File: src/rtl/multi_player_clock.sv
`default_nettype none
// ============================================================================
// multi_player_clock : N-player game clock with prescaled per-player countdown,
//                      Fischer increment and direct flag-fall loser report.
// Revision: 1.0 - initial release
// ============================================================================
module multi_player_clock #(
  parameter int N_PLAYERS = 2,
  parameter int TIME_W    = 16,
  parameter int TICK_DIV  = 1000,
  parameter int INIT_TIME = 300,
  parameter int INCREMENT = 0
) (
  input  logic                         i_clk,
  input  logic                         i_rst_n,
  input  logic                         i_restart,
  input  logic                         i_pause,
  input  logic [N_PLAYERS-1:0]         i_move,
  output logic [N_PLAYERS-1:0]         o_active,
  output logic [N_PLAYERS-1:0]         o_loser,
  output logic [N_PLAYERS*TIME_W-1:0]  o_time,
  output logic [2:0]                   o_state,
  output logic                         o_restart
);

  localparam int                c_AW    = (N_PLAYERS > 1) ? $clog2(N_PLAYERS) : 1;
  localparam int                c_PW    = (TICK_DIV > 1) ? $clog2(TICK_DIV) : 1;
  localparam logic [c_PW-1:0]   c_PLAST = c_PW'(TICK_DIV - 1);
  localparam logic [c_AW-1:0]   c_ALAST = c_AW'(N_PLAYERS - 1);
  localparam logic [TIME_W-1:0] c_INIT  = TIME_W'(INIT_TIME);
  localparam logic [TIME_W:0]   c_INC   = (TIME_W + 1)'(INCREMENT);
  localparam logic [TIME_W-1:0] c_TMAX  = '1;

  typedef enum logic [2:0] {
    ST_START = 3'd0,
    ST_IDLE  = 3'd1,
    ST_RUN   = 3'd2,
    ST_PAUSE = 3'd3,
    ST_OVER  = 3'd4
  } state_t;

  state_t              r_state;
  logic [TIME_W-1:0]   r_time [N_PLAYERS];
  logic [c_PW-1:0]     r_presc;
  logic [c_AW-1:0]     r_active;
  logic [N_PLAYERS-1:0] r_loser;

  logic                w_go_start;
  logic                w_tick;
  logic [TIME_W-1:0]   w_cur_time;
  logic [TIME_W-1:0]   w_ticked;
  logic [TIME_W:0]     w_sum;
  logic [TIME_W-1:0]   w_moved;
  logic [c_AW-1:0]     w_next_active;
  logic [c_AW-1:0]     w_first;
  logic [N_PLAYERS-1:0] w_active_oh;

  // Restart wins in every live state; unknown encodings also fall back to START.
  always_comb begin
    w_go_start = 1'b0;
    case (r_state)
      ST_START:                          w_go_start = 1'b0;
      ST_IDLE, ST_RUN, ST_PAUSE, ST_OVER: w_go_start = i_restart;
      default:                           w_go_start = 1'b1;
    endcase
  end

  always_comb begin
    w_cur_time    = r_time[r_active];
    w_tick        = (r_presc == c_PLAST);
    w_ticked      = (w_tick && (w_cur_time != '0)) ? w_cur_time - TIME_W'(1) : w_cur_time;
    w_sum         = {1'b0, w_ticked} + c_INC;
    w_moved       = w_sum[TIME_W] ? c_TMAX : w_sum[TIME_W-1:0];
    w_next_active = (r_active == c_ALAST) ? '0 : r_active + c_AW'(1);
    w_active_oh   = '0;
    w_active_oh[r_active] = 1'b1;
    w_first       = '0;
    for (int p = N_PLAYERS - 1; p >= 0; p--) begin
      if (i_move[p]) w_first = c_AW'(p);
    end
  end

  always_ff @(posedge i_clk or negedge i_rst_n) begin
    if (!i_rst_n) begin
      r_state  <= ST_START;
      for (int p = 0; p < N_PLAYERS; p++) r_time[p] <= c_INIT;
      r_presc  <= '0;
      r_active <= '0;
      r_loser  <= '0;
    end else if (w_go_start || (r_state == ST_START)) begin
      // Reloading on the way into START as well makes a restart show fresh times at once.
      r_state  <= (r_state == ST_START) ? ST_IDLE : ST_START;
      for (int p = 0; p < N_PLAYERS; p++) r_time[p] <= c_INIT;
      r_presc  <= '0;
      r_active <= '0;
      r_loser  <= '0;
    end else begin
      case (r_state)
        ST_IDLE: begin
          if (|i_move) begin
            r_active <= w_first;
            r_state  <= ST_RUN;
          end
        end
        ST_RUN: begin
          if (i_pause) begin
            r_state <= ST_PAUSE;
          end else if (w_cur_time == '0) begin
            r_state <= ST_OVER;
            r_loser <= w_active_oh;
          end else begin
            r_presc <= w_tick ? '0 : r_presc + c_PW'(1);
            if (i_move[r_active]) begin
              r_time[r_active] <= w_moved;
              r_active         <= w_next_active;
            end else begin
              r_time[r_active] <= w_ticked;
            end
          end
        end
        ST_PAUSE: begin
          if (i_pause) r_state <= ST_RUN;
        end
        ST_OVER:  r_state <= ST_OVER;
        default:  r_state <= ST_START;
      endcase
    end
  end

  assign o_state   = r_state;
  assign o_restart = (r_state == ST_START);
  assign o_active  = (r_state == ST_RUN) ? w_active_oh : '0;
  assign o_loser   = r_loser;

  genvar gp;
  generate
    for (gp = 0; gp < N_PLAYERS; gp++) begin : g_time
      assign o_time[gp*TIME_W +: TIME_W] = r_time[gp];
    end
  endgenerate

endmodule
`default_nettype wire

File: config.mk
export PLATFORM = ihp-sg13g2
export DESIGN_NAME = multi_player_clock
export DESIGN_NICKNAME = d
export VERILOG_FILES = /design/src/rtl/multi_player_clock.sv
export SDC_FILE = /design/constraint.sdc
export NUM_CORES = 1
export LEC_CHECK = 0
export ABC_AREA = 1
export BUFFER_PORTS_ARGS = -buffer_cell sg13g2_buf_2
export CAP_MARGIN = 20
export CORE_MARGIN = 22
export CORE_UTILIZATION = 62
export DETAILED_ROUTE_END_ITERATION = 10
export PLACE_DENSITY = 0.87
export SYNTH_ARGS = -nofsm -noshare
export SYNTH_HDL_FRONTEND = slang
export SYNTH_SLANG_ARGS = --single-unit
File: constraint.sdc
create_clock -name i_clk -period 3.09 [get_ports i_clk]
set_input_delay 0.1545 -clock i_clk [delete_from_list [all_inputs] [get_ports i_clk]]
set_output_delay 0.1545 -clock i_clk [all_outputs]
set_load 0.05 [all_outputs]
File: ihp-sg13g2_excerpts/config.mk
# Some lines of ihp-sg13g2/config.mk
# A value set with ?= is a default, which the design's own settings replace.
export DONT_USE_CELLS += \
sg13g2_lgcp_1 \
sg13g2_sighold \
sg13g2_slgcp_1 \
sg13g2_dfrbp_2
export IO_PLACER_V ?= Metal2
export IO_PLACER_H ?= Metal3
export CORE_MARGIN ?= 17.5
export PLACE_DENSITY ?= 0.65
export MIN_ROUTING_LAYER    ?= Metal2
export MAX_ROUTING_LAYER    ?= Metal5
File: ihp-sg13g2_excerpts/tech.lef
# Some lines of ihp-sg13g2/lef/sg13g2_tech.lef
LAYER Metal2
  TYPE ROUTING ;
  DIRECTION VERTICAL ;
  PITCH 0.48 ;
  WIDTH 0.20 ;
END Metal2
LAYER Metal3
  TYPE ROUTING ;
  DIRECTION HORIZONTAL ;
  PITCH 0.42 ;
  WIDTH 0.20 ;
END Metal3
LAYER Metal4
  TYPE ROUTING ;
  DIRECTION VERTICAL ;
  PITCH 0.48 ;
  WIDTH 0.20 ;
END Metal4
LAYER Metal5
  TYPE ROUTING ;
  DIRECTION HORIZONTAL ;
  PITCH 0.42 ;
  WIDTH 0.20 ;
END Metal5
# Some lines of ihp-sg13g2/lef/sg13g2_stdcell.lef
SITE CoreSite
  CLASS CORE ;
  SIZE 0.48 BY 3.78 ;
END CoreSite
File: ihp-sg13g2_excerpts/setRC.tcl
# Some lines of ihp-sg13g2/setRC.tcl
# Resistance in kohm and capacitance in pF, per um of wire. Final timing uses extracted values instead.
set_layer_rc -layer Metal2 -resistance 2.53519E-03 -capacitance 1.69121E-04
set_layer_rc -layer Metal3 -resistance 1.54329E-03 -capacitance 1.82832E-04
set_layer_rc -layer Metal4 -resistance 6.31424E-04 -capacitance 1.66454E-04
set_layer_rc -layer Metal5 -resistance 6.84051E-04 -capacitance 8.57431E-05
set_wire_rc -signal -resistance 2.07259E-03 -capacitance 1.73072E-04
set_wire_rc -clock -resistance 2.48603E-03 -capacitance 1.44812E-04
File: ihp-sg13g2_excerpts/cells.lib
/* Excerpt of the cell library that the flow read, with its values unchanged. It holds, for a
   selection of cell families, the type with the most total area after synthesis (run 1). Some cells
   of the worst setup path after layout (run 1) are included. Delay tables are given for some arcs
   of that path. Everything else is left out. */
/* ihp-sg13g2/lib/sg13g2_stdcell_typ_1p20V_25C.lib */
library (sg13g2_stdcell_typ_1p20V_25C) {
  delay_model : table_lookup;
  capacitive_load_unit (1,pf);
  leakage_power_unit : "1pW";
  time_unit : "1ns";
  voltage_unit : "1V";
  nom_temperature : 25;
  nom_voltage : 1.2;
  operating_conditions (sg13g2_stdcell_typ_1p20V_25C) {
    process : 1;
    temperature : 25;
    voltage : 1.2;
  }
  lu_table_template (TIMING_DELAY_7x7ds1) {
    variable_1 : input_net_transition;
    variable_2 : total_output_net_capacitance;
  }
  cell (sg13g2_buf_1) {
    area : 7.2576;
    pin (X) {
      direction : "output";
      function : "A";
      max_capacitance : 0.3;
      timing () {
        related_pin : "A";
        timing_sense : positive_unate;
        timing_type : combinational;
        cell_rise (TIMING_DELAY_7x7ds1) {
          index_1 ("0.0186, 0.0966, 0.174, 0.3294, 0.6408, 1.263, 2.5074");
          index_2 ("0.001, 0.0234, 0.039, 0.0648, 0.108, 0.18, 0.3");
          values ( \
            "0.0497009, 0.115315, 0.158891, 0.230819, 0.350969, 0.551218, 0.884669", \
            "0.0829743, 0.149228, 0.192875, 0.26469, 0.385024, 0.585176, 0.91895", \
            "0.103788, 0.170779, 0.214343, 0.286279, 0.406452, 0.606907, 0.940268", \
            "0.132908, 0.202704, 0.246186, 0.317797, 0.437829, 0.63809, 0.971759", \
            "0.172056, 0.249008, 0.292117, 0.363637, 0.483223, 0.683356, 1.01661", \
            "0.224761, 0.315172, 0.358203, 0.429152, 0.5489, 0.747993, 1.08054", \
            "0.295565, 0.406667, 0.45348, 0.525325, 0.64542, 0.845755, 1.1786" \
          );
        }
      }
    }
    pin (A) {
      direction : "input";
      capacitance : 0.00226339;
      rise_capacitance : 0.00229273;
      fall_capacitance : 0.00223405;
    }
  }
  cell (sg13g2_dfrbpq_1) {
    area : 48.9888;
    cell_leakage_power : 510.516;
    pin (Q) {
      direction : "output";
      function : "IQ";
      max_capacitance : 0.3;
    }
    pin (CLK) {
      direction : "input";
      capacitance : 0.00276968;
      rise_capacitance : 0.00296935;
      fall_capacitance : 0.00253673;
    }
    pin (D) {
      direction : "input";
      capacitance : 0.00141962;
      rise_capacitance : 0.00140953;
      fall_capacitance : 0.00142972;
    }
    pin (RESET_B) {
      direction : "input";
      capacitance : 0.00508666;
      rise_capacitance : 0.00509659;
      fall_capacitance : 0.00507838;
    }
    ff (IQ,IQN) {
      clear : "RESET_B'";
      clocked_on : "CLK";
      next_state : "D";
    }
  }
  cell (sg13g2_inv_1) {
    area : 5.4432;
    cell_leakage_power : 63.0032;
    pin (Y) {
      direction : "output";
      function : "!(A)";
      max_capacitance : 0.3;
    }
    pin (A) {
      direction : "input";
      capacitance : 0.00286745;
      rise_capacitance : 0.0029192;
      fall_capacitance : 0.00281571;
    }
  }
  cell (sg13g2_nand2_1) {
    area : 7.2576;
    cell_leakage_power : 81.2456;
    pin (Y) {
      direction : "output";
      function : "!(A*B)";
      max_capacitance : 0.3;
    }
    pin (A) {
      direction : "input";
      capacitance : 0.00288593;
      rise_capacitance : 0.00292764;
      fall_capacitance : 0.00284422;
    }
    pin (B) {
      direction : "input";
      capacitance : 0.00297812;
      rise_capacitance : 0.00309603;
      fall_capacitance : 0.0028602;
    }
  }
  cell (sg13g2_nor2_1) {
    area : 7.2576;
    pin (Y) {
      direction : "output";
      function : "!(A+B)";
      max_capacitance : 0.3;
      timing () {
        related_pin : "B";
        timing_sense : negative_unate;
        timing_type : combinational;
        cell_fall (TIMING_DELAY_7x7ds1) {
          index_1 ("0.0186, 0.0966, 0.174, 0.3294, 0.6408, 1.263, 2.5074");
          index_2 ("0.001, 0.0234, 0.039, 0.0648, 0.108, 0.18, 0.3");
          values ( \
            "0.0219387, 0.0737406, 0.108211, 0.165142, 0.260506, 0.419373, 0.68405", \
            "0.0431965, 0.119781, 0.157191, 0.215366, 0.310773, 0.469518, 0.734276", \
            "0.0545436, 0.154157, 0.198188, 0.261703, 0.359724, 0.518755, 0.783124", \
            "0.0688692, 0.205559, 0.262306, 0.339533, 0.449556, 0.615191, 0.880689", \
            "0.0873237, 0.280785, 0.358076, 0.459941, 0.597672, 0.790102, 1.0737", \
            "0.10902, 0.384406, 0.495475, 0.63532, 0.822689, 1.06863, 1.40788", \
            "0.131103, 0.515321, 0.67762, 0.882984, 1.14255, 1.48329, 1.92656" \
          );
        }
      }
    }
    pin (A) {
      direction : "input";
      capacitance : 0.00304068;
      rise_capacitance : 0.00301218;
      fall_capacitance : 0.00306918;
    }
    pin (B) {
      direction : "input";
      capacitance : 0.00291906;
      rise_capacitance : 0.00299277;
      fall_capacitance : 0.00284534;
    }
  }
  cell (sg13g2_o21ai_1) {
    area : 9.072;
    cell_leakage_power : 126.64;
    pin (Y) {
      direction : "output";
      function : "!((A1+A2)*B1)";
      max_capacitance : 0.3;
    }
    pin (A1) {
      direction : "input";
      capacitance : 0.00337155;
      rise_capacitance : 0.00346418;
      fall_capacitance : 0.00327892;
    }
    pin (A2) {
      direction : "input";
      capacitance : 0.0033406;
      rise_capacitance : 0.00352754;
      fall_capacitance : 0.00315366;
    }
    pin (B1) {
      direction : "input";
      capacitance : 0.00320963;
      rise_capacitance : 0.00329962;
      fall_capacitance : 0.00311964;
    }
  }
}
Word level (Yosys, flattened, before mapping)
Cells that the tools add are included.
{"block": "word_totals", "in_bits": 6, "regBits": 48, "output_inout_bits": 40}
{"block": "classes", "mux": 42, "eq_ne": 13, "n_addsub": 3, "order_cmp": 4, "bitwise_logic": 1, "reduce_logical": 16}
{"cell": "$mux W32", "n": 4}
{"cell": "$mux W16", "n": 5}
{"cell": "$mux W10", "n": 5}
{"cell": "$bwmux W32", "n": 1}
{"cell": "$demux W16 S1", "n": 1}
{"cell": "$logic_not A16 Y1", "n": 1}
{"cell": "$reduce_bool A16 Y1", "n": 1}
{"cell": "$sub A16 B1 Y16 const B", "n": 1}
{"cell": "$mux W3", "n": 5}
{"cell": "$ne A3 B3 Y1 const B", "n": 5}
{"cell": "$mux W1", "n": 12}
{"cell": "$pmux W3 S4", "n": 1}
{"cell": "$add A10 B1 Y10 const B", "n": 1}
{"cell": "$eq A10 B10 Y1 const B", "n": 1}
{"cell": "$mux W2", "n": 5}
{"cell": "$reduce_and A3 Y1", "n": 3}
{"cell": "$eq A3 B2 Y1 const B", "n": 2}
{"cell": "$reduce_and A5 Y1", "n": 1}
{"cell": "$ne A4 B4 Y1 const B", "n": 1}
{"cell": "$pmux W1 S2", "n": 2}
{"cell": "$reduce_bool A2 Y1", "n": 2}
{"cell": "$reduce_or A4 Y1", "n": 1}
{"cell": "$eq A3 B1 Y1 const B", "n": 1}
{"cell": "$eq A3 B3 Y1 const B", "n": 1}
{"cell": "14 further kinds", "n": 16}

Logic depth before layout (Yosys ltp)
Gate-level depths: netlist (run 1).
{"block": "depth", "word_depth": 12, "ltp_mapped": 16}

Worst setup path after synthesis (run 1)
No wires, ideal clock.
{"block": "synth_timing", "path_kind": "reg2reg", "startpoint": "register r_state[1], in the netlist o_state[1]", "endpoint": "register r_time, in the netlist o_time[2]", "path_slack_ps": 1349, "n_path_buf": 1, "synth_period_minus_slack_ps": 1741, "t_required_ps": 2968, "stages_incl_launch_ff": 12, "setup_time_ps": 122, "arrival_time_ps": 1618, "cell_sequence": "dfrbpq_1 inv_1 nand2_1 nor2_1 nand2b_2 inv_2 nand2_1 nand2_2 nor2_2 buf_8 nor2_2 a21oi_1"}
{"element": "start: declaration", "line_no": "42", "rtl": "state_t r_state;"}
{"element": "start signal: assignment", "line_no": "92", "rtl": "r_state <= (r_state == ST_START) ? ST_IDLE : ST_START;"}
{"element": "$logic_not A3 Y1 *"}
{"element": "net o_restart", "line_no": "23", "rtl": "output logic o_restart"}
{"element": "$pmux W1 S2", "line_no": "61", "rtl": "case (r_state)"}
{"element": "$logic_or A1 B1 Y1 *", "line_no": "90", "rtl": "end else if (w_go_start || (r_state == ST_START)) begin"}
{"element": "$ne A2 B2 Y1 (no source line) (tied with other cells)"}
{"element": "$reduce_and A3 Y1 (no source line)"}
{"element": "end signal: indexed assignment", "line_no": "114", "rtl": "r_time[r_active] <= w_moved;"}
{"element": "end signal: indexed assignment", "line_no": "117", "rtl": "r_time[r_active] <= w_ticked;"}
{"element": "end: declaration", "line_no": "43", "rtl": "logic [TIME_W-1:0] r_time [N_PLAYERS];"}
The timed path passes the listed nets; every way through them passes the cells marked *.
A chain may end at the register's enable or synchronous reset.

Final worst setup path (run 1)
{"block": "layout_timing", "startpoint": "register r_active", "endpoint": "register r_time, in the netlist o_time[24]"}
{"block": "layout_between", "elab_chain_len": 12}
{"element": "start: declaration", "line_no": "45", "rtl": "logic [c_AW-1:0] r_active;"}
{"element": "start signal: assignment", "line_no": "101", "rtl": "r_active <= w_first;"}
{"element": "start signal: assignment", "line_no": "115", "rtl": "r_active <= w_next_active;"}
{"element": "$not A1 Y2 (not written as such) *", "line_no": "69, 114, 117"}
{"element": "parallel branches: the longest is 11 deep, another holds $sub A16 B1 Y16"}
Every way passes the cells marked *. The select of a mux whose other input is x is not followed.

The excerpt's cells in the synthesized netlist (run 1)
{"lib_cell": "dfrbpq_1", "n": 48, "area_um2": 2351.5}
{"lib_cell": "nand2_1", "n": 134, "area_um2": 972.5}
{"lib_cell": "inv_1", "n": 57, "area_um2": 310.3}
{"lib_cell": "o21ai_1", "n": 26, "area_um2": 235.9}
{"lib_cell": "nor2_1", "n": 31, "area_um2": 225.0}
{"lib_cell": "other types (24)", "n": 108, "area_um2": 1237.3}
{"lib_cell": "total", "n": 404, "area_um2": 5332.4}

Worst setup path after layout (run 1), arc by arc
With extracted wires. A load is pins plus wire; the timer also models wire resistance, so a delay can differ from the table's value at that load.
{"block": "layout_launch", "path_kind": "reg2reg", "launch_clk_at_ns": 0.2320}
{"lib_cell": "dfrbpq_1", "pins": "CLK to Q", "edge_in_out": "rise to rise", "wire_delay_in_ns": 0.0000, "input_slew_ns": 0.0446, "fanout": 5, "load_cap_pF": 0.0419, "cell_delay_ns": 0.2850, "t_out_ns": 0.5170}
{"lib_cell": "buf_1", "pins": "A to X", "edge_in_out": "rise to rise", "wire_delay_in_ns": 0.0006, "input_slew_ns": 0.1746, "fanout": 8, "load_cap_pF": 0.0383, "cell_delay_ns": 0.2122, "t_out_ns": 0.7298}
{"lib_cell": "buf_1", "pins": "A to X", "edge_in_out": "rise to rise", "wire_delay_in_ns": 0.0007, "input_slew_ns": 0.1618, "fanout": 8, "load_cap_pF": 0.0358, "cell_delay_ns": 0.2017, "t_out_ns": 0.9322}
{"lib_cell": "buf_1", "pins": "A to X", "edge_in_out": "rise to rise", "wire_delay_in_ns": 0.0005, "input_slew_ns": 0.1516, "fanout": 7, "load_cap_pF": 0.0273, "cell_delay_ns": 0.1753, "t_out_ns": 1.1080}
{"lib_cell": "nand2_1", "pins": "A to Y", "edge_in_out": "rise to fall", "wire_delay_in_ns": 0.0002, "input_slew_ns": 0.1179, "fanout": 1, "load_cap_pF": 0.0063, "cell_delay_ns": 0.0845, "t_out_ns": 1.1927}
{"lib_cell": "nand2_1", "pins": "B to Y", "edge_in_out": "fall to rise", "wire_delay_in_ns": 0.0001, "input_slew_ns": 0.0622, "fanout": 2, "load_cap_pF": 0.0132, "cell_delay_ns": 0.0809, "t_out_ns": 1.2737}
{"lib_cell": "nor2_2", "pins": "B to Y", "edge_in_out": "rise to fall", "wire_delay_in_ns": 0.0002, "input_slew_ns": 0.0710, "fanout": 4, "load_cap_pF": 0.0156, "cell_delay_ns": 0.0596, "t_out_ns": 1.3334}
{"lib_cell": "nand2_1", "pins": "A to Y", "edge_in_out": "fall to rise", "wire_delay_in_ns": 0.0001, "input_slew_ns": 0.0413, "fanout": 1, "load_cap_pF": 0.0049, "cell_delay_ns": 0.0410, "t_out_ns": 1.3745}
{"lib_cell": "nor2_1", "pins": "B to Y", "edge_in_out": "rise to fall", "wire_delay_in_ns": 0.0000, "input_slew_ns": 0.0349, "fanout": 1, "load_cap_pF": 0.0044, "cell_delay_ns": 0.0351, "t_out_ns": 1.4096}
{"lib_cell": "nand3_1", "pins": "A to Y", "edge_in_out": "fall to rise", "wire_delay_in_ns": 0.0000, "input_slew_ns": 0.0351, "fanout": 6, "load_cap_pF": 0.0232, "cell_delay_ns": 0.0979, "t_out_ns": 1.5075}
{"lib_cell": "nand2b_1", "pins": "A_N to Y", "edge_in_out": "rise to rise", "wire_delay_in_ns": 0.0002, "input_slew_ns": 0.1131, "fanout": 2, "load_cap_pF": 0.0133, "cell_delay_ns": 0.1260, "t_out_ns": 1.6338}
{"lib_cell": "nand2_2", "pins": "A to Y", "edge_in_out": "rise to fall", "wire_delay_in_ns": 0.0001, "input_slew_ns": 0.0752, "fanout": 7, "load_cap_pF": 0.0431, "cell_delay_ns": 0.1486, "t_out_ns": 1.7825}
{"lib_cell": "nor2_2", "pins": "B to Y", "edge_in_out": "fall to rise", "wire_delay_in_ns": 0.0006, "input_slew_ns": 0.1438, "fanout": 6, "load_cap_pF": 0.0424, "cell_delay_ns": 0.2097, "t_out_ns": 1.9928}
{"lib_cell": "buf_1", "pins": "A to X", "edge_in_out": "rise to rise", "wire_delay_in_ns": 0.0005, "input_slew_ns": 0.1962, "fanout": 8, "load_cap_pF": 0.0390, "cell_delay_ns": 0.2185, "t_out_ns": 2.2119}
{"lib_cell": "nand3_1", "pins": "C to Y", "edge_in_out": "rise to fall", "wire_delay_in_ns": 0.0010, "input_slew_ns": 0.1648, "fanout": 1, "load_cap_pF": 0.0060, "cell_delay_ns": 0.1314, "t_out_ns": 2.3442}
{"lib_cell": "o21ai_1", "pins": "B1 to Y", "edge_in_out": "fall to rise", "wire_delay_in_ns": 0.0001, "input_slew_ns": 0.0844, "fanout": 1, "load_cap_pF": 0.0037, "cell_delay_ns": 0.0577, "t_out_ns": 2.4020}
{"block": "layout_capture", "arrival_time_ns": 2.4020, "t_required_ns": 3.1879, "path_slack_ns": 0.7859}

==> results of run 1 <==
==> layer usage <==
metal,GRT usage,part of all wire,up-vias,wire (um)
Metal1,-,-,1421,-
Metal2,0.206,0.52,1197,5210
Metal3,0.114,0.42,116,4150
Metal4,0.00182,0.056,2,555
Metal5,0,0.0027,-,27
==> area by class of cell <==
cell class | count | share of cell area
Sequential cell | 48 | 0.409
Multi-Input combinational cell | 283 | 0.412
Timing Repair Buffer | 62 | 0.0924
Inverter | 63 | 0.0646
Clock buffer | 9 | 0.0227
==> worst max-delay path, delay by kind of cell (launching register included) <==
kind	cells	cell delay, ps
buffers and inverters	4	810
AO/OA/AOI/OAI	1	60
AND/OR/NAND/NOR	10	1020
flip-flops	1	290
==> metrics by stage <==
| stage | setup WS, ps | hold WS [ps] |
|---|---|---|
| after floorplan | 1350 | 252 |
| after global placement | 893 | 283 |
| after detailed placement | 800 | 281 |
| after CTS | 782 | 148 |
| after global routing | 556 | 144 |
| final | 786 | 160 |
==> power by group through the flow <==
| stage | Sequential, mW | Clock (mW) | Combinational [mW] |
|---|---|---|---|
| after floorplan | 0.995 | 0 | 0.485 |
| after global placement | 0.965 | 0 | 0.565 |
| after detailed placement | 0.968 | 0 | 0.581 |
| after CTS | 0.957 | 0.237 | 0.583 |
| after global routing | 0.962 | 0.258 | 0.640 |
| final | 0.956 | 0.231 | 0.583 |
==> flip-flops by register name, summed over array words and instances (netlist names) <==
register and cells:
o_time 32, r_presc 10, o_state 3, o_loser 2, r_active 1
==> final timing paths <==
kind | from | endpoint | slack, ps | depth (start not counted)
worst max register to register | r_active | o_time[24] | 790 | 15
max in group asynchronous | i_rst_n | o_time[25] | 2080 | 5
worst min-delay path | i_rst_n | r_presc[7] | 160 | 1
worst min register to register | o_loser[1] | o_loser[1] | 300 | 2
worst max-delay path | r_active | o_time[24] | 790 | 15
min in group i_clk | i_pause | o_state[2] | 190 | 4
==> layout by cell type, fill, tap and decap left out, types with 2 or more instances in the layout <==
master,netlist,routed
a21oi_1,15,15
a22oi_1,3,3
buf_1,0,17
buf_2,2,45
buf_4,1,9
dfrbpq_1,48,48
inv_1,57,57
inv_2,3,3
inv_4,2,2
nand2_1,134,134
nand2_2,6,6
nand2b_1,8,8
nand3_1,23,23
nand4_1,7,7
nor2_1,31,31
nor2_2,7,7
nor2b_1,3,3
nor2b_2,2,2
nor3_1,8,8
o21ai_1,26,26
xnor2_1,4,4
==> cells by family (layout without fill, tap and decap cells) <==
kind of cell	after synthesis	in the layout	share of synthesized area
muxes	1	1	0.00340
DFF	48	48	0.441
and+or+nand+nor	231	231	0.346
AOI/OAI and AO/OA	46	46	0.0810
xor gates and xnor gates	5	5	0.0136
buffers and inverters	73	134	0.115
==> results.yml, run 1 <==
synth:
  synth-seq-area-share: 0.441
  synth.most_common_cell: "nand2_1"
  synth_seq_cells: 48
  synth-main-ff-cell: "dfrbpq_1"
  synth_top_area_frac: 0.441
  netlist-cell-type-count: 29
  synth_warnings: 1
  syn_inst: 404
  syn_area_um2: 5330
  syn-num-nets: 410
  synth_top_cell_by_area: "dfrbpq_1"
  synth_commonest_cells: "134 x nand2_1, 57 x inv_1, 48 x dfrbpq_1, 31 x nor2_1, 26 x o21ai_1"
  avgSynthCellArea_um2: 13.2
  synthTopCellsByArea: "dfrbpq_1 44%, nand2_1 18%, inv_1 5.8%, o21ai_1 4.4%, nor2_1 4.2%"
floorplan:
  start_util: 0.634
  nWellTaps: 0
  rows: 24
  coreArea_um2: 8400
  die_y_um: 137
  die_width_um: 137
  ioPinCount: 46
  dieArea_um2: 18700
setup_path:
  max_stage_delay_ps: 290
  path_max_fanout: 8
  path_cells: "buf_1 > buf_1 > buf_1 > nand2_1 > nand2_1 > nor2_2 > nand2_1 > nor2_1 > nand3_1 > nand2b_1 > nand2_2 > nor2_2 > buf_1 > nand3_1 > o21ai_1"
  crit_path_top_delay_cell: "dfrbpq_1"
  cp-start-kind: "flip-flop"
  crit_path_frequent_cell: "buf_1"
  path_class: "flip-flop to flip-flop"
  cp.arrival_ps: 2400
  critical_path.endpoint_type: "flip-flop"
  crit_required_ps: 3190
timing:
  tns_ps: 0
  drv_fanout: 0
  finalClockSkew_ps: 6.92
  fin_crit_sh: 0.746
  hold_violations: 0
  max_freq_mhz: 434
  relSlewSlack: 0.871
  setup_viol: 0
  max_slew.worst_pin.slew_ps: 324
  period_needed_ps: 2300
  rsz0062_at_grt: "no"
  drv_slew: 0
cells_and_area:
  area.growth.synth_to_final_pct: 7.89
  drive_gt1_frac: 0.166
  instances_no_fill: 465
  final_util: 0.685
  nets: 473
  regArea_um2: 2350
  fillers: 430
  antenna_cells: 0
  finish.instance_area_um2: 5750
  multi_input_area_um2: 2370
global_route:
  grt_pass1_wl_mm: 15.9
  grt_pass1_vias: 2633
  track_usage: 0.0773
  overflow: 0
  antenna_found_initial: 0
  grt_start_max_net_pins: 9
clocking:
  clk_pin_slew_worst_paths_ps: 40
  clkSinkCount: 48
  ctsLongestPathBuffers: 2
  cts_hold_buf: 0
  cts_setup_buffers: 0
  insertion_delay_ps: 230
  numCtsBuffers: 9
  ctsResizeCount: 0
  cts_tree: "built"
  cts-htree-levels: 3
  cts_root_buffer: "buf_4"
power:
  p_clk_frac: 0.130
  cellPowerDensity_nw_per_um2: 308
  ir_drop_mv: 3.55
  p_sw_frac: 0.326
  comb_power_share: 0.329
  power_leakage_nw: 191
  p_seq_frac: 0.540
  power_switching_mw: 0.578
  total_power_mw: 1.77
  p_int_mw: 1.19
placement:
  dp_hpwl_mm: 8.07
  dp_cells: 456
  io_buffers: 45
  routabilityCongestion: 0.482
  place_area_um2: 5620
drt:
  vias_per_cell: 5.88
  avgRoutedWirePerCell_um: 21.4
  ant_nets: 0
  drtPass1Iterations: 4
  drt-initial-drc-count: 174
  vias: 2736
  routed_wl_mm: 9.94
  drc: 0
flow_run:
  max-cap-violations: 0
min_path:
  hold_class: "input pin to asynchronous set/reset pin"
run_status:
  outcome: "complete, no violations"
(Power assumes the default switching activity.)
==> run 2: changes to the inputs <==
- ABC_AREA: 1 -> 0
- CORE_UTILIZATION: 62 -> 58
- PLACE_DENSITY: 0.87 -> 0.82
- clock period: 3.09 -> 2.35 ns (I/O delays scaled with it)
==> results.yml, run 2 <==
power:
  cellPowerDensity_nw_per_um2: 324
  p_int_mw: 1.39
  p_clk_frac: 0.171
  power_switching_mw: 0.468
  p_seq_frac: 0.624
  comb_power_share: 0.205
  p_sw_frac: 0.252
  ir_drop_mv: 3.58
  power_leakage_nw: 198
timing:
  setup_viol: 0
  drv_fanout: 0
  relSlewSlack: 0.770
  max_freq_mhz: 540
  period_needed_ps: 1850
  setup_ws_ps: 497
  drv_slew: 0
  max_slew.worst_pin.slew_ps: 577
  finalClockSkew_ps: 5.23
  fin_crit_sh: 0.789
  tns_ps: 0
  rsz0062_at_grt: "no"
  hold_violations: 0
placement:
  dp_slack_ps: 570
  io_buffers: 45
  routabilityCongestion: 0.512
  dp_hpwl_mm: 8.03
synth:
  synth_commonest_cells: "48 x a21oi_1, 48 x dfrbpq_1, 35 x o21ai_1, 30 x nor2_1, 21 x nand2_1"
  syn-num-nets: 349
  syn_area_um2: 5200
  synth_top_cell_by_area: "dfrbpq_1"
  synth_top_area_frac: 0.452
  avgSynthCellArea_um2: 15.2
  synthTopCellsByArea: "dfrbpq_1 45%, a21oi_1 8.4%, o21ai_1 6.1%, nor2_1 4.2%, nand2_1 2.9%"
  synth-seq-area-share: 0.452
  synth_seq_cells: 48
  syn_inst: 343
  netlist-cell-type-count: 31
  synth_warnings: 1
  synth-main-ff-cell: "dfrbpq_1"
cells_and_area:
  drive_gt1_frac: 0.154
  nets: 418
  final_cell_mix: "48 x a21oi_1, 48 x dfrbpq_1, 45 x buf_2"
  area.growth.synth_to_final_pct: 10.3
  largest_register_ff_count: 32
  antenna_cells: 0
floorplan:
  rows: 24
  die_y_um: 139
  ioPinCount: 46
  nWellTaps: 0
  dieArea_um2: 19200
  coreArea_um2: 8580
  start_util: 0.606
  die_width_um: 139
drt:
  vias: 2723
  wl_metal3_mm: 4.59
  routed_wl_mm: 10.4
  avgRoutedWirePerCell_um: 25.4
  highest_layer: "Metal4"
  drt-initial-drc-count: 164
  wl_metal4_um: 393
  wl_metal2_mm: 5.42
  drc: 0
  vias_per_cell: 6.64
  drtPass1Iterations: 4
  ant_nets: 0
run_status:
  outcome: "complete, no violations"
setup_path:
  critical_path.endpoint_type: "flip-flop"
  path_class: "flip-flop to flip-flop"
  crit_required_ps: 2470
  max_stage_delay_ps: 390
  crit_path_top_delay_cell: "nor4_2"
  cp-start-kind: "flip-flop"
  cp.arrival_ps: 1970
  path_cells: "buf_1 > buf_1 > and2_1 > a22oi_1 > nor4_2 > nand3_1 > mux2_1 > and2_1"
  path_max_fanout: 8
clocking:
  clkSinkCount: 48
  cts_tree: "built"
  cts_hold_buf: 0
  cts-htree-levels: 3
  insertion_delay_ps: 230
  ctsResizeCount: 0
  ctsLongestPathBuffers: 2
  cts_root_buffer: "buf_4"
  cts_setup_buffers: 0
  clk_pin_slew_worst_paths_ps: 50
  numCtsBuffers: 9
global_route:
  grt_start_max_net_pins: 9
  antenna_found_initial: 0
  track_usage: 0.0738
  grt_pass1_wl_mm: 16.4
  overflow: 0
  grt_pass1_vias: 2602
min_path:
  hold_class: "input pin to asynchronous set/reset pin"
flow_run:
  max-cap-violations: 0
## run 2: cell types whose count changed after synthesis, moves of 6 or more
cell     delta
nand3_1    -10
nor4_1      +9
inv_1      -38
buf_1       +9
nand2_1   -113
or2_1      +12
a21o_1      +7
a21oi_1    +33
nor2b_1     +8
nand2_2     -6
o21ai_1     +9
nor2_2      -7
or4_1       +7
and2_1      +7
## run 2: power by group through the flow
stage | logic [mW] | clock network (mW) | registers (mW)
after global routing | 0.412 | 0.349 | 1.16
after detailed placement | 0.378 | 0 | 1.17
final | 0.381 | 0.317 | 1.16
after floorplan | 0.243 | 0 | 1.20
after global placement | 0.371 | 0 | 1.17
after CTS | 0.378 | 0.322 | 1.16
## run 2: through the flow
stage               hold slack, ps  utilization  total power [mW]  instance area [um^2]  cells
finish                        73.2        0.669              1.86                  5740    410
global route                  58.8        0.669              1.92                  5740    410
CTS                           64.9        0.669              1.86                  5740    410
detailed placement             286        0.653              1.55                  5600    401
global placement               280        0.653              1.54                  5600    401
floorplan                      215            -              1.44                  5200    343
## run 2: final cells by class
class | count | area [um^2]
fillers | 454 | 2840
multi-input cells | 260 | 2530
flip-flops and latches | 48 | 2350
repair buffers | 74 | 619
clock buffers | 9 | 131
inverters | 19 | 103
## run 2: logic make-up after synthesis
kind of cell | after synthesis | synth area share
mux | 5 | 0.0174
buf+inv | 35 | 0.0611
xor+xnor | 3 | 0.00837
flops | 48 | 0.452
compound gates | 101 | 0.189
simple gates | 151 | 0.272
## run 2: per-layer routing
metal / track usage / up-vias
Metal2: 0.188 / 1266
Metal1: - / 1378
Metal3: 0.116 / 79
Metal4: 0 / 0
Metal5: 0 / -
## run 2: worst paths after layout
| check | startpoint | cells past startpoint | endpoint | slack (ps) |
|---|---|---|---|---|
| worst min register to register | o_time[31] | 1 | o_time[31] | 300 |
| worst min-delay path | i_rst_n | 1 | o_time[31] | 70 |
| min in group i_clk | i_move[1] | 4 | r_active | 180 |
| max in group asynchronous | i_rst_n | 4 | o_time[19] | 1600 |
| worst max-delay path | r_active | 8 | o_loser[0] | 500 |
| worst max register to register | r_active | 8 | o_loser[0] | 500 |
## run 2: critical path, delay by kind of cell, from the launching register on
family,cells,cell delay (ps)
multiplexers,1,180
flip-flops,1,240
buffers and inverters,2,280
AND/OR/NAND/NOR,4,880
AO/OA/AOI/OAI,1,160
==> run 3: changes to the inputs <==
- clock period: 2.35 -> 1.8 ns (I/O delays scaled with it)
==> results.yml, run 3 (synthesis results as in run 2) <==
clocking:
  ctsLongestPathBuffers: 2
  cts_root_buffer: "buf_4"
  insertion_delay_ps: 230
  clkSinkCount: 48
  clk_pin_slew_worst_paths_ps: 50
  cts-htree-levels: 3
  cts_tree: "built"
  numCtsBuffers: 9
  cts_hold_buf: 0
global_route:
  grt_pass1_wl_mm: 17.0
  grt_pass1_vias: 2757
  antenna_found_initial: 0
  overflow: 0
  grt_start_max_net_pins: 9
  track_usage: 0.0761
power:
  ir_drop_mv: 3.82
  cellPowerDensity_nw_per_um2: 417
  power_leakage_nw: 200
  total_power_mw: 2.43
cells_and_area:
  nets: 427
  drive_gt1_frac: 0.160
  final_util: 0.679
  area.growth.synth_to_final_pct: 12.0
  antenna_cells: 0
  final_cell_mix: "48 x a21oi_1, 48 x buf_2, 48 x dfrbpq_1"
  largest_register_ff_count: 32
min_path:
  hold_class: "input pin to asynchronous set/reset pin"
drt:
  avgRoutedWirePerCell_um: 24.8
  drtPass1Iterations: 4
  drc: 0
  vias_per_cell: 6.54
  drt-initial-drc-count: 167
  ant_nets: 0
  routed_wl_mm: 10.4
  vias: 2741
floorplan:
  rows: 24
  coreArea_um2: 8580
  dieArea_um2: 19200
  start_util: 0.606
  die_width_um: 139
  nWellTaps: 0
  ioPinCount: 46
  die_y_um: 139
timing:
  period_needed_ps: 1660
  hold_violations: 0
  tns_ps: 0
  max_freq_mhz: 602
  finalClockSkew_ps: 4.56
  drv_slew: 0
  max_slew.worst_pin.slew_ps: 331
  fin_crit_sh: 0.922
  relSlewSlack: 0.868
  drv_fanout: 0
  setup_viol: 0
  setup_ws_ps: 140
  rsz0062_at_grt: "no"
setup_path:
  path_max_fanout: 8
  path_class: "flip-flop to flip-flop"
  cp.arrival_ps: 1780
  crit_required_ps: 1920
  critical_path.endpoint_type: "flip-flop"
  cp-start-kind: "flip-flop"
placement:
  dp_slack_ps: 101
  io_buffers: 45
  routabilityCongestion: 0.529
  dp_hpwl_mm: 8.15
run_status:
  outcome: "complete, no violations"
flow_run:
  max-cap-violations: 0
run 3: cell count changes in the layout (fill, tap and decap cells not counted):
cell   before  now
buf_1      29   34
buf_2      45   48
buf_8       0    1
run 3: area by class of cell:
class	count	area, um^2
Inverter	19	103
Fill cell	426	2760
Sequential cell	48	2350
Clock buffer	9	131
Timing Repair Buffer	83	706
Multi-Input combinational cell	260	2530
run 3: power by group:
group | internal (mW) | switching (mW)
Combinational | 0.158 | 0.357
Sequential | 1.48 | 0.0261
Clock | 0.184 | 0.223
Total | 1.82 | 0.606
run 3: worst max-delay path, stage by stage, from the launching register on:
cell and delay [ps]:
dfrbpq_1 230, buf_2 140, nor2b_1 150, a22oi_1 140
or4_1 280, a21o_1 190, buf_1 140, nor4_1 160
a21o_1 110
run 3: metal layers:
layer   global-route usage  share of wire  wire (um)  vias up
Metal5                   0         0.0029         30        -
Metal4             0.00267          0.033        342        3
Metal2               0.201           0.54       5630     1264
Metal1                   -              -          -     1402
Metal3               0.112           0.42       4410       72
run 3: timing repair:
item,in CTS,in global routing
endpoints found under the setup margin,0,18
gates resized for setup,0,1
setup buffers,0,2
run 3: path summary, 6_finish.rpt:
| kind | from | endpoint | slack [ps] | cells after the start |
|---|---|---|---|---|
| max in group asynchronous | i_rst_n | o_time[20] | 1130 | 3 |
| hold reg to reg | o_time[15] | o_time[15] | 300 | 1 |
| setup reg to reg | r_active | o_time[12] | 140 | 8 |
| setup / recovery | r_active | o_time[12] | 140 | 8 |
| hold / removal | i_rst_n | o_time[15] | 110 | 1 |
| min in group i_clk | i_restart | o_state[1] | 130 | 4 |
run 3: stage by stage:
| step | hold WS [ps] | cell area, um^2 | instances |
|---|---|---|---|
| floorplan | 187 | 5200 | 343 |
| global placement | 284 | 5670 | 408 |
| detailed placement | 284 | 5670 | 408 |
| CTS | 99.6 | 5800 | 417 |
| global route | 93.8 | 5820 | 419 |
| finish | 109 | 5820 | 419 |
